<file path="src/rtl/interrupt_sequencer.sv">
// Interrupt sequencer for the 65C02 PC path: arbitrates RST/NMI/IRQ/BRK and
// steps through the push-PCH/PCL/P, vector-low/high sequence.
module interrupt_sequencer (
  input  logic       fclk,
  input  logic       resb,
  input  logic       nmib,
  input  logic       irqb,
  input  logic       i_flag,
  input  logic       instr_boundary,
  input  logic       brk_exec,
  input  logic       rdy,
  output logic       seq_active,
  output logic [1:0] stack_op,
  output logic       stack_write_en,
  output logic       b_flag,
  output logic       push_resb,
  output logic       push_nmib,
  output logic       push_irqb,
  output logic       vec_lo_load,
  output logic       vec_hi_load,
  output logic       set_i,
  output logic       clear_d,
  output logic       nmi_pending
);

  typedef enum logic [2:0] {
    RST_HOLD, IDLE, STK_H, STK_L, STK_P, VEC_L, VEC_H
  } state_t;

  typedef enum logic [1:0] {T_RST, T_NMI, T_IRQ, T_BRK} req_t;

  state_t state;
  req_t   req;
  logic   nmi_s1, nmi_s2, nmi_prev;
  logic   irq_s1, irq_s2;
  logic   nmi_edge, adv, nmi_clr;

  assign nmi_edge = nmi_prev & ~nmi_s2;
  // Strobes only fire on an advancing cycle; resb low suppresses them at once.
  assign adv      = rdy & resb;
  assign nmi_clr  = (state == STK_P) && adv && (req == T_NMI);

  always_ff @(posedge fclk) begin
    if (!resb) begin
      state       <= RST_HOLD;
      req         <= T_RST;
      nmi_s1      <= 1'b1;
      nmi_s2      <= 1'b1;
      nmi_prev    <= 1'b1;
      irq_s1      <= 1'b1;
      irq_s2      <= 1'b1;
      nmi_pending <= 1'b0;
    end else begin
      nmi_s1   <= nmib;
      nmi_s2   <= nmi_s1;
      nmi_prev <= nmi_s2;
      irq_s1   <= irqb;
      irq_s2   <= irq_s1;
      // A fresh edge on the clearing cycle must not be lost.
      if (nmi_edge)     nmi_pending <= 1'b1;
      else if (nmi_clr) nmi_pending <= 1'b0;

      case (state)
        RST_HOLD: begin
          state <= STK_H;
          req   <= T_RST;
        end
        IDLE: begin
          if (brk_exec) begin
            state <= STK_H;
            req   <= T_BRK;
          end else if (instr_boundary && nmi_pending) begin
            state <= STK_H;
            req   <= T_NMI;
          end else if (instr_boundary && !irq_s2 && !i_flag) begin
            state <= STK_H;
            req   <= T_IRQ;
          end
        end
        STK_H:   if (rdy) state <= STK_L;
        STK_L:   if (rdy) state <= STK_P;
        STK_P:   if (rdy) state <= VEC_L;
        VEC_L:   if (rdy) state <= VEC_H;
        VEC_H:   if (rdy) state <= IDLE;
        default: state <= RST_HOLD;
      endcase
    end
  end

  // Outputs are a pure decode of the registered state/type, qualified by adv.
  always_comb begin
    seq_active     = 1'b0;
    stack_op       = 2'b00;
    stack_write_en = 1'b0;
    b_flag         = 1'b0;
    push_resb      = 1'b0;
    push_nmib      = 1'b0;
    push_irqb      = 1'b0;
    vec_lo_load    = 1'b0;
    vec_hi_load    = 1'b0;
    set_i          = 1'b0;
    clear_d        = 1'b0;
    case (state)
      STK_H: begin
        seq_active     = 1'b1;
        stack_op       = 2'b01;
        stack_write_en = (req != T_RST);
      end
      STK_L: begin
        seq_active     = 1'b1;
        stack_op       = 2'b10;
        stack_write_en = (req != T_RST);
      end
      STK_P: begin
        seq_active     = 1'b1;
        stack_op       = 2'b11;
        stack_write_en = (req != T_RST);
        b_flag         = (req == T_BRK);
        push_resb      = adv && (req == T_RST);
        push_nmib      = adv && (req == T_NMI);
        push_irqb      = adv && ((req == T_IRQ) || (req == T_BRK));
      end
      VEC_L: begin
        seq_active  = 1'b1;
        vec_lo_load = adv;
        set_i       = adv;
        clear_d     = adv;
      end
      VEC_H: begin
        seq_active  = 1'b1;
        vec_hi_load = adv;
      end
      default: ;
    endcase
  end

endmodule

</file>
<file path="config.mk">
export PLATFORM = asap7
export DESIGN_NAME = interrupt_sequencer
export DESIGN_NICKNAME = d
export VERILOG_FILES = /design/src/rtl/interrupt_sequencer.sv
export SDC_FILE = /design/constraint.sdc
export NUM_CORES = 1
export LEC_CHECK = 0
export BUFFER_PORTS_ARGS = -buffer_cell BUFx4_ASAP7_75t_R
export CORE_MARGIN = 1
export CORE_UTILIZATION = 39
export CORNER = TC
export CTS_BUF_LIST = BUFx16f_ASAP7_75t_R
export CTS_CLUSTER_DIAMETER = 30
export DETAILED_ROUTE_END_ITERATION = 12
export MAX_ROUTING_LAYER = M5
export PLACE_DENSITY = 0.61
export REMOVE_ABC_BUFFERS = 1
export SLEW_MARGIN = 20
export SYNTH_ARGS = -nofsm -noshare
export SYNTH_HDL_FRONTEND = slang
export SYNTH_SLANG_ARGS = --single-unit
</file>
<file path="constraint.sdc">
# times in ps, capacitances in fF
create_clock -name fclk -period 270 [get_ports fclk]
set_input_delay 54 -clock fclk [delete_from_list [all_inputs] [get_ports fclk]]
set_output_delay 54 -clock fclk [all_outputs]
set_load 2 [all_outputs]
</file>
# Word-level counts from Yosys, hierarchy flattened
# Cells that the tools add are included.
totals:
  ff_bits: 11
  input_bits: 8
  out_inout_bits: 13
classes:
  eq_ne: 15
  mux: 24
  n_bitwise: 3
  reduce_logical: 20
ops:
  columns: ["operator", "count"]
  rows:
  - ["3-bit two-way mux", 8]
  - ["3-bit case mux with 7 select lines", 1]
  - ["1-bit two-way mux", 10]
  - ["2-bit inequality test (second input constant)", 5]
  - ["3-bit equality test (second input constant)", 3]
  - ["1-bit logical AND", 8]
  - ["3-bit by 2-bit equality test with 1-bit output (second input constant)", 2]
  - ["2-bit two-way mux", 3]
  - ["2-bit case mux with 3 select lines", 1]
  - ["6-bit AND reduction", 1]
  - ["2-bit nonzero test", 3]
  - ["5-bit OR reduction", 1]
  - ["2-bit equality test (second input constant)", 2]
  - ["4-bit inequality test (second input constant)", 1]
  - ["2-bit case mux with 2 select lines", 1]
  - ["3-bit by 1-bit equality test with 1-bit output (second input constant)", 1]
  - ["3-bit zero test", 1]
  - ["3-bit OR reduction", 1]
  - ["1-bit AND", 2]
  - ["2-bit by 1-bit equality test with 1-bit output (second input constant)", 1]
  - ["1-bit zero test", 2]
  - ["2-bit zero test", 1]
  - ["2-bit AND reduction", 1]
  - ["1-bit logical OR", 1]
  - ["1-bit NOT", 1]

# Depth between registers and ports, before layout
# Gate-level depths: netlist of the first run.
logic_depth:
  ltp_word: 7
  ltp_mapped: 5

# Worst setup path before layout of the first run
# No wires, ideal clock.
synth_path:
  path_type: "flip-flop to output port"
  from: "reg state[0]"
  to: "out set_i"
  t_arrival_ps: 195.3
  required_time_ps: 216.0
  path_slack_ps: 20.7
  stages_incl_launch_ff: 6
  path_buffers: 2
  path_cell_list: "DFFHQNx1 > BUFx2 > NOR2x1 > AND3x1 > AND2x2 > BUFx2"
synth_via:
  elab_chain_len: 2
synth_lines:
  columns: ["item", "line", "text"]
  rows:
  - ["start, declared", "32", "state_t state;"]
  - ["start signal, assigned", "45", "state <= RST_HOLD;"]
  - ["start signal, assigned", "65", "state <= STK_H;"]
  - ["start signal, assigned", "70", "state <= STK_H;"]
  - ["3-bit equality test", null, null]
  - ["1-bit two-way mux", null, null]
  - ["end, declared", "21", "output logic set_i,"]
# Every way passes these cells.

# Final worst setup path of the first run
layout_path:
  from: "reg state[2]"
  to: "out seq_active"
layout_via:
  elab_chain_len: 3
  word_cells_on_any_way: 7
  cone_classes: "eq/ne: 5; mux: 1; reduce/logical: 1"
layout_lines:
  columns: ["item", "line", "text"]
  rows:
  - ["3-bit equality test or 3-bit by 2-bit equality test with 1-bit output (tied branches)", "103", "case (state)"]
  - ["5-bit OR reduction (no source line) *", null, null]
  - ["1-bit two-way mux *", "103", null]
  - ["end, declared", "12", "output logic seq_active,"]
# Mark *: on every way between the ends. The rest lies on a longest branch, timed or not.

==> results by group, run 1 <==
Finish
  – Most frequent cells in the layout: 18 x BUFx4_ASAP7_75t_R, 15 x INVx1_ASAP7_75t_R, 10 x AND2x2_ASAP7_75t_R, 8 x DFFHQNx1_ASAP7_75t_R
  – Share of post-route cells with drive strength above 1: 0.486
  – Antenna diode count: 0
  – Post-layout utilization of the core: 0.578
  – Most frequent standard cell in the layout excluding fill and tap cells: BUFx4_ASAP7_75t_R
  – Number of nets in the layout: 116
  – Area growth from synthesis to layout: 42.4%

Worst setup path
  – Maximum fanout encountered on the critical timing path: 7
  – Worst Reg-to-Reg Cells: 6
  – Endpoint type of the worst setup path: output port
  – Crit path required time: 216 ps
  – Critical path class: reg -> out
  – Crit path from: state[2]$_SDFFE_PN0P_
  – Count of cell instances traversed by the critical path: 4
  – CP max-delay cell: DFFHQNx2_ASAP7_75t_R
  – Startpoint kind of the worst setup timing path: flop
  – Critical path buffer and inverter count: 2
  – Critical Path AT: 214 ps
  – Largest delay share family, worst path: flip-flops
  – Stage delay of the slowest cell on the critical path: 73 ps
  – Ordered list of cells on the worst path: BUFx2, AND2x2, AOI21x1, BUFx4
  – Launching point of the worst reg2reg path: state[2]$_SDFFE_PN0P_

Placement
  – Port bufs: 20
  – Estimated wirelength of the detail-placed design: 145 um
  – Routability congestion estimate from global placement: 0.518

Floorplanning
  – Initial standard-cell utilization of the core: 0.406
  – Horizontal die dimension: 6.99 um
  – Area enclosed by the die boundary: 48.8 sq um
  – Y dimension of the die: 6.99 um
  – Top-Level Pins: 21
  – Standard cell core area: 23.9 sq um
  – Number of standard-cell rows in the floorplan: 18

Hold path
  – Worst hold path type: in -> reg
  – Start point of the worst min-delay path: irqb
  – Worst hold stages: 3

Power
  – Internal Dissipation: 0.000142 W
  – LEAKAGE: 14.0 nW
  – Fraction of power consumed by combinational cells: 0.144
  – Part of the total power dissipated in sequential elements: 0.299
  – Power per unit of standard cell area: 13000 nW/um^2
  – Post-layout power: 0.000180 W
  – Maximum vdd drop: 7250 uV
  – Reported net switching power: 0.0000372 W
  – Sw Share: 0.207
  – Clock power share: 0.557

Clocking
  – Clock tree buffer depth: 2
  – Number of clock buffers inserted by TritonCTS: 3
  – H-tree lvl count: 1
  – Worst-Skew Late Latency: 35 ps
  – Post-CTS clock slew at the launch and capture registers of the worst setup and hold paths: 8 ps
  – Clock Tree Root: BUFx16f_ASAP7_75t_R
  – Num Clock Sinks: 11
  – CTS tree: built

Route
  – Residual DRC count: 0
  – Final ANT Viol Nets: 0
  – Vias/cell: 5.24
  – Vias after detailed routing: 749
  – DRT Pass-1 Iters: 2
  – Aggregate routed wire length: 182 um
  – DR iter-0 viols: 33
  – Average routed wire per standard cell: 1.27 um

STA
  – Maximum frequency from static timing analysis: 3730 MHz
  – Total count of max-transition violations in the final report: 0
  – RSZ-0062 raised after global routing: yes
  – Final Hold Viols: 0
  – Fin Setup TNS: 0 ps
  – Actual slew at the worst max-slew pin: 51.5 ps
  – Max transition margin: 0.839
  – Final worst clock skew: 1.25 ps
  – Min Hold Slack: 44.4 ps
  – # setup viols final: 0
  – Final critical delay including setup and external delays: 268 ps
  – Final period utilization: 0.992

Yosys
  – Average footprint of a synthesized cell: 0.115 sq um
  – Proportion of synthesized chip area in sequential cells: 0.331
  – Synth warnings: 1
  – Distinct cell type count after synthesis: 25
  – Instance count of the mapped netlist: 84
  – #FFs+latches synth: 11
  – Post-Syn Area: 9.70 sq um

Outcome
  – Outcome: complete, no violations

Job
  – Number of violations of the max-capacitance limit: 0

Global routing
  – First-pass GRT wire length: 303 um
  – Remaining global-route overflow: 0
  – Pin count of the biggest net entering global routing: 14
  – Vias in the first global route: 711
  – Global-route total usage across every layer: 0.0625
cell usage after synthesis, drive strengths merged:
library cell   n  area [sq um]
AOI21          1         0.117
NAND2          7         0.671
OA22           1         0.146
MAJ            1         0.131
NOR2           4         0.350
OR3            1        0.0875
OR5            1         0.117
AND4           1         0.102
OA21           4         0.408
INV           15         0.671
AO221          2         0.292
AO32           4         0.467
OR4            1         0.117
AND5           1         0.117
AO21           4         0.350
AND2          10         0.875
DFFHQN        11          3.21
OAI21          1         0.117
NOR3           2         0.321
AND3           4         0.350
BUF            8         0.685
state kept, by name, summed over array words and instances, names as in the netlist:
| register | count |
|---|---|
| nmi_s1 | 1 |
| state | 3 |
| nmi_prev | 1 |
| irq_s1 | 1 |
| irq_s2 | 1 |
| nmi_pending | 1 |
| nmi_s2 | 1 |
| req | 2 |
power by group through the flow:
stage	combinational [W]	clock [W]	sequential, W
after global routing	0.0000270	0.000103	0.0000539
after floorplan	0.0000132	0	0.0000557
after CTS	0.0000256	0.000101	0.0000538
after global placement	0.0000241	0	0.0000547
after detailed placement	0.0000244	0	0.0000547
final	0.0000258	0.000100	0.0000538
worst min-delay path, delay by kind of cell:
family        cells  cell delay (ps)
buf+inv           2               29
simple gates      1                7
worst paths after layout:
check / endpoint / slack, ps
worst min-delay path: irq_s1$_SDFF_PN1_ / 44
worst max register to register: state[0]$_SDFFE_PN0P_ / 41
worst max-delay path: seq_active / 2
worst min register to register: nmi_s2$_SDFF_PN1_ / 47
logic make-up (layout without fill, tap and decap cells):
kind of cell	count (synthesis)	in the layout	synth area share
and+or+nand+nor	32	32	0.320
adders and majority gates	1	1	0.0135
buffers and inverters	23	46	0.140
DFF	11	11	0.331
AOI/OAI and AO/OA	17	17	0.195
area by class of cell:
| type | count | area (sq um) |
|---|---|---|
| clock buffer | 3 | 0.962 |
| tap | 36 | 1.05 |
| fill | 138 | 10.1 |
| sequential | 11 | 3.25 |
| timing repair buffer | 27 | 2.70 |
| inverter | 15 | 0.671 |
| multi-input combinational | 50 | 5.13 |
| clock inverter | 1 | 0.0437 |
per-stage QoR:
stage | worst slack (ps) | area, sq um | cells
2_1_floorplan | 23.4 | 9.01 | 76
3_3_place_gp | 25.8 | 12.4 | 135
3_5_place_dp | 23.6 | 12.4 | 135
4_1_cts | -2.86 | 13.6 | 141
5_1_grt | -2.77 | 13.8 | 143
6_report | 2.22 | 13.8 | 143
repair_timing:
action / in CTS / in global routing
hold buffers: 0 / 0
resized for setup: 4 / 2
hold endpoints to repair: 0 / 0
setup buffers: 2 / 2
setup endpoints to repair: 9 / 8
pin swaps: 2 / 1
metal layers:
layer	GRT usage	routed length [um]
M2	0.108	76
M3	0.0906	85
M7	-	0
M6	-	0
M4	0.0143	15
M5	0.0224	5
(Power assumes the default switching activity.)
==> inputs of run 2 (changes only) <==
- CTS_CLUSTER_SIZE: default -> 14
- SETUP_SLACK_MARGIN: default -> 20.0
==> run 2 against run 1 <==
Net effect:
- register-to-register slack gained 17 ps
- sequential power is essentially flat
- clock skew is essentially flat
- final cell count is the same
- die area is the same
- global-route usage grew 0.15 points
- final area grew 2.7%
- critical path type unchanged
- largest power group unchanged
==> results by group, run 2 (synthesized netlist as in run 1, its figures left out) <==
Global routing
  – Vias in the first global route: 729 (+2.5%)
  – Remaining global-route overflow: 0 (unchanged)
  – First-pass GRT wire length: 310 um (+2.3%)
  – Global-route total usage across every layer: 0.0640 (+0.00153)
  – Pin count of the biggest net entering global routing: 14 (unchanged)

Route
  – WL M4: 14 um (-6.7%)
  – DRT Pass-1 Iters: 2 (unchanged)
  – Vias/cell: 5.31 (+1.5%)
  – Average routed wire per standard cell: 1.29 um (+1.1%)
  – Residual DRC count: 0 (unchanged)
  – Final ANT Viol Nets: 0 (unchanged)
  – DR iter-0 viols: 13 (-61%)
  – M3 WL post-DR: 85 um (unchanged)
  – DRT M2 WL: 78 um (+2.6%)
  – Aggregate routed wire length: 184 um (+1.1%)
  – Vias after detailed routing: 760 (+1.5%)

Finish
  – Number of nets in the layout: 116 (unchanged)
  – Most frequent standard cell in the layout excluding fill and tap cells: INVx1_ASAP7_75t_R
  – Antenna diode count: 0 (unchanged)
  – Share of post-route cells with drive strength above 1: 0.495 (+0.00935)
  – Largest registers: state (3), req (2)
  – Most frequent cells in the layout: 14 x INVx1_ASAP7_75t_R, 10 x BUFx4_ASAP7_75t_R, 9 x AND2x2_ASAP7_75t_R, 8 x DFFHQNx1_ASAP7_75t_R
  – Area growth from synthesis to layout: 46.3%
  – Flip-flop count of the largest register after layout: 3 (unchanged)
  – Post-layout utilization of the core: 0.594 (+0.0159)
  – Non-Filler Instances: 143 (unchanged)
  – Non-Filler Cell Area, Final: 14.2 sq um (+2.7%)
  – Top register by number of flip-flops: state

Hold path
  – Worst hold path type: in -> reg
  – Destination of the worst hold path: nmi_s1$_SDFF_PN1_
  – Worst hold stages: 3 (unchanged)
  – Start point of the worst min-delay path: nmib

Worst setup path
  – Worst Reg-to-Reg Cells: 6 (unchanged)
  – Maximum fanout encountered on the critical timing path: 7 (unchanged)
  – Critical Path AT: 210 ps (-4 ps)
  – Critical path class: reg -> out
  – Crit path required time: 216 ps (about the same)
  – Launching point of the worst reg2reg path: state[1]$_SDFFE_PN0P_
  – Crit Reg-Reg Endpoint: state[1]$_SDFFE_PN0P_
  – Startpoint kind of the worst setup timing path: flop
  – Flop-to-flop setup slack: 58 ps (+17 ps)
  – Endpoint type of the worst setup path: output port

Clocking
  – H-tree lvl count: 1 (unchanged)
  – Clock tree buffer depth: 2 (unchanged)
  – Clock Tree Root: BUFx16f_ASAP7_75t_R
  – Num Clock Sinks: 11 (unchanged)
  – Worst-Skew Late Latency: 35 ps (about the same)
  – CTS tree: built
  – Number of clock buffers inserted by TritonCTS: 3 (unchanged)
  – Post-CTS clock slew at the launch and capture registers of the worst setup and hold paths: 9 ps (about the same)

STA
  – Total count of max-transition violations in the final report: 0 (unchanged)
  – # setup viols final: 0 (unchanged)
  – Actual slew at the worst max-slew pin: 51.1 ps (-0.356 ps)
  – RSZ-0062 raised after global routing: yes
  – Final worst clock skew: 1.25 ps (-0.00378 ps)
  – Max transition margin: 0.840 (+0.00111)
  – Final period utilization: 0.979 (-0.0131)
  – Maximum frequency from static timing analysis: 3780 MHz (+1.3%)
  – PnR worst setup slack: 5.75 ps (+3.53 ps)
  – Final Hold Viols: 0 (unchanged)
  – Final critical delay including setup and external delays: 264 ps (-3.53 ps)

Floorplanning
  – Number of standard-cell rows in the floorplan: 18 (unchanged)
  – Y dimension of the die: 6.99 um (unchanged)
  – Area enclosed by the die boundary: 48.8 sq um (unchanged)
  – Top-Level Pins: 21 (unchanged)
  – Initial standard-cell utilization of the core: 0.406 (unchanged)
  – Standard cell core area: 23.9 sq um (unchanged)
  – Horizontal die dimension: 6.99 um (unchanged)

Placement
  – Total placed instance area: 12.4 sq um (unchanged)
  – Pre-CTS WS: 23.6 ps (unchanged)
  – Estimated wirelength of the detail-placed design: 145 um (unchanged)
  – Number of instances in the placed design: 135 (unchanged)
  – Port bufs: 20 (unchanged)
  – Routability congestion estimate from global placement: 0.518 (unchanged)

Job
  – Number of violations of the max-capacitance limit: 0 (unchanged)

Power
  – Power per unit of standard cell area: 12700 nW/um^2 (-2.3%)
  – Maximum vdd drop: 7280 uV (+0.40%)
  – LEAKAGE: 15.2 nW (+8.9%)

Outcome
  – Outcome: complete, no violations
run 2: power by group:
part	leakage [nW]	internal, W	switching (W)
Combinational	11.1	0.0000140	0.0000125
Sequential	2.60	0.0000515	0.00000226
Clock	1.56	0.0000773	0.0000227
run 2: how the worst max path moves through the flow:
stage | startpoint | endpoint | slack (ps) | depth (start not counted)
global placement | state[2]$_SDFFE_PN0P_ | stack_op[0] | 26 | 4
finish | state[2]$_SDFFE_PN0P_ | seq_active | 6 | 4
detailed placement | state[2]$_SDFFE_PN0P_ | stack_op[0] | 24 | 4
floorplan | state[0]$_SDFFE_PN0P_ | push_resb | 23 | 4
CTS | state[1]$_SDFFE_PN0P_ | push_resb | -2 | 5
global route | state[1]$_SDFFE_PN0P_ | stack_write_en | 0.07 | 5
run 2: layer usage:
metal / global-route usage / share of wire / vias up
M2: 0.107 / 0.42 / 393
M7: - / 0 / -
M4: 0.0160 / 0.076 / 8
M1: - / - / 322
M6: - / 0 / 0
M5: 0.0224 / 0.027 / 0
M3: 0.0957 / 0.46 / 37
run 2: repair_timing:
item                       CTS  global route
gates resized for setup     21             2
setup buffers                3             1
hold buffers                 0             0
setup endpoints to repair   12            12
pin swaps                    5             2
run 2: area by class of cell:
type / count / area, sq um
clock buffer: 3 / 0.962
clock inverter: 1 / 0.0437
fill: 135 / 9.70
inverter: 15 / 0.685
multi-input combinational: 50 / 5.19
sequential: 11 / 3.25
tap: 36 / 1.05
timing repair buffer: 27 / 3.00
run 2: worst max-delay path: stages (launching register included):
cell	delay [ps]
DFFHQNx2_ASAP7_75t_R	73
BUFx3_ASAP7_75t_R	32
AND2x2_ASAP7_75t_R	29
AOI21x1_ASAP7_75t_R	15
BUFx4_ASAP7_75t_R	26
run 2: metrics by stage:
step	total power (W)	hold WS, ps	setup TNS, ps
2_1_floorplan	0.0000690	45.1	0
3_3_place_gp	0.0000788	46.3	0
3_5_place_dp	0.0000791	46.5	0
4_1_cts	0.000181	44.4	-1.82
5_1_grt	0.000184	43.7	0
6_report	0.000180	44.3	0
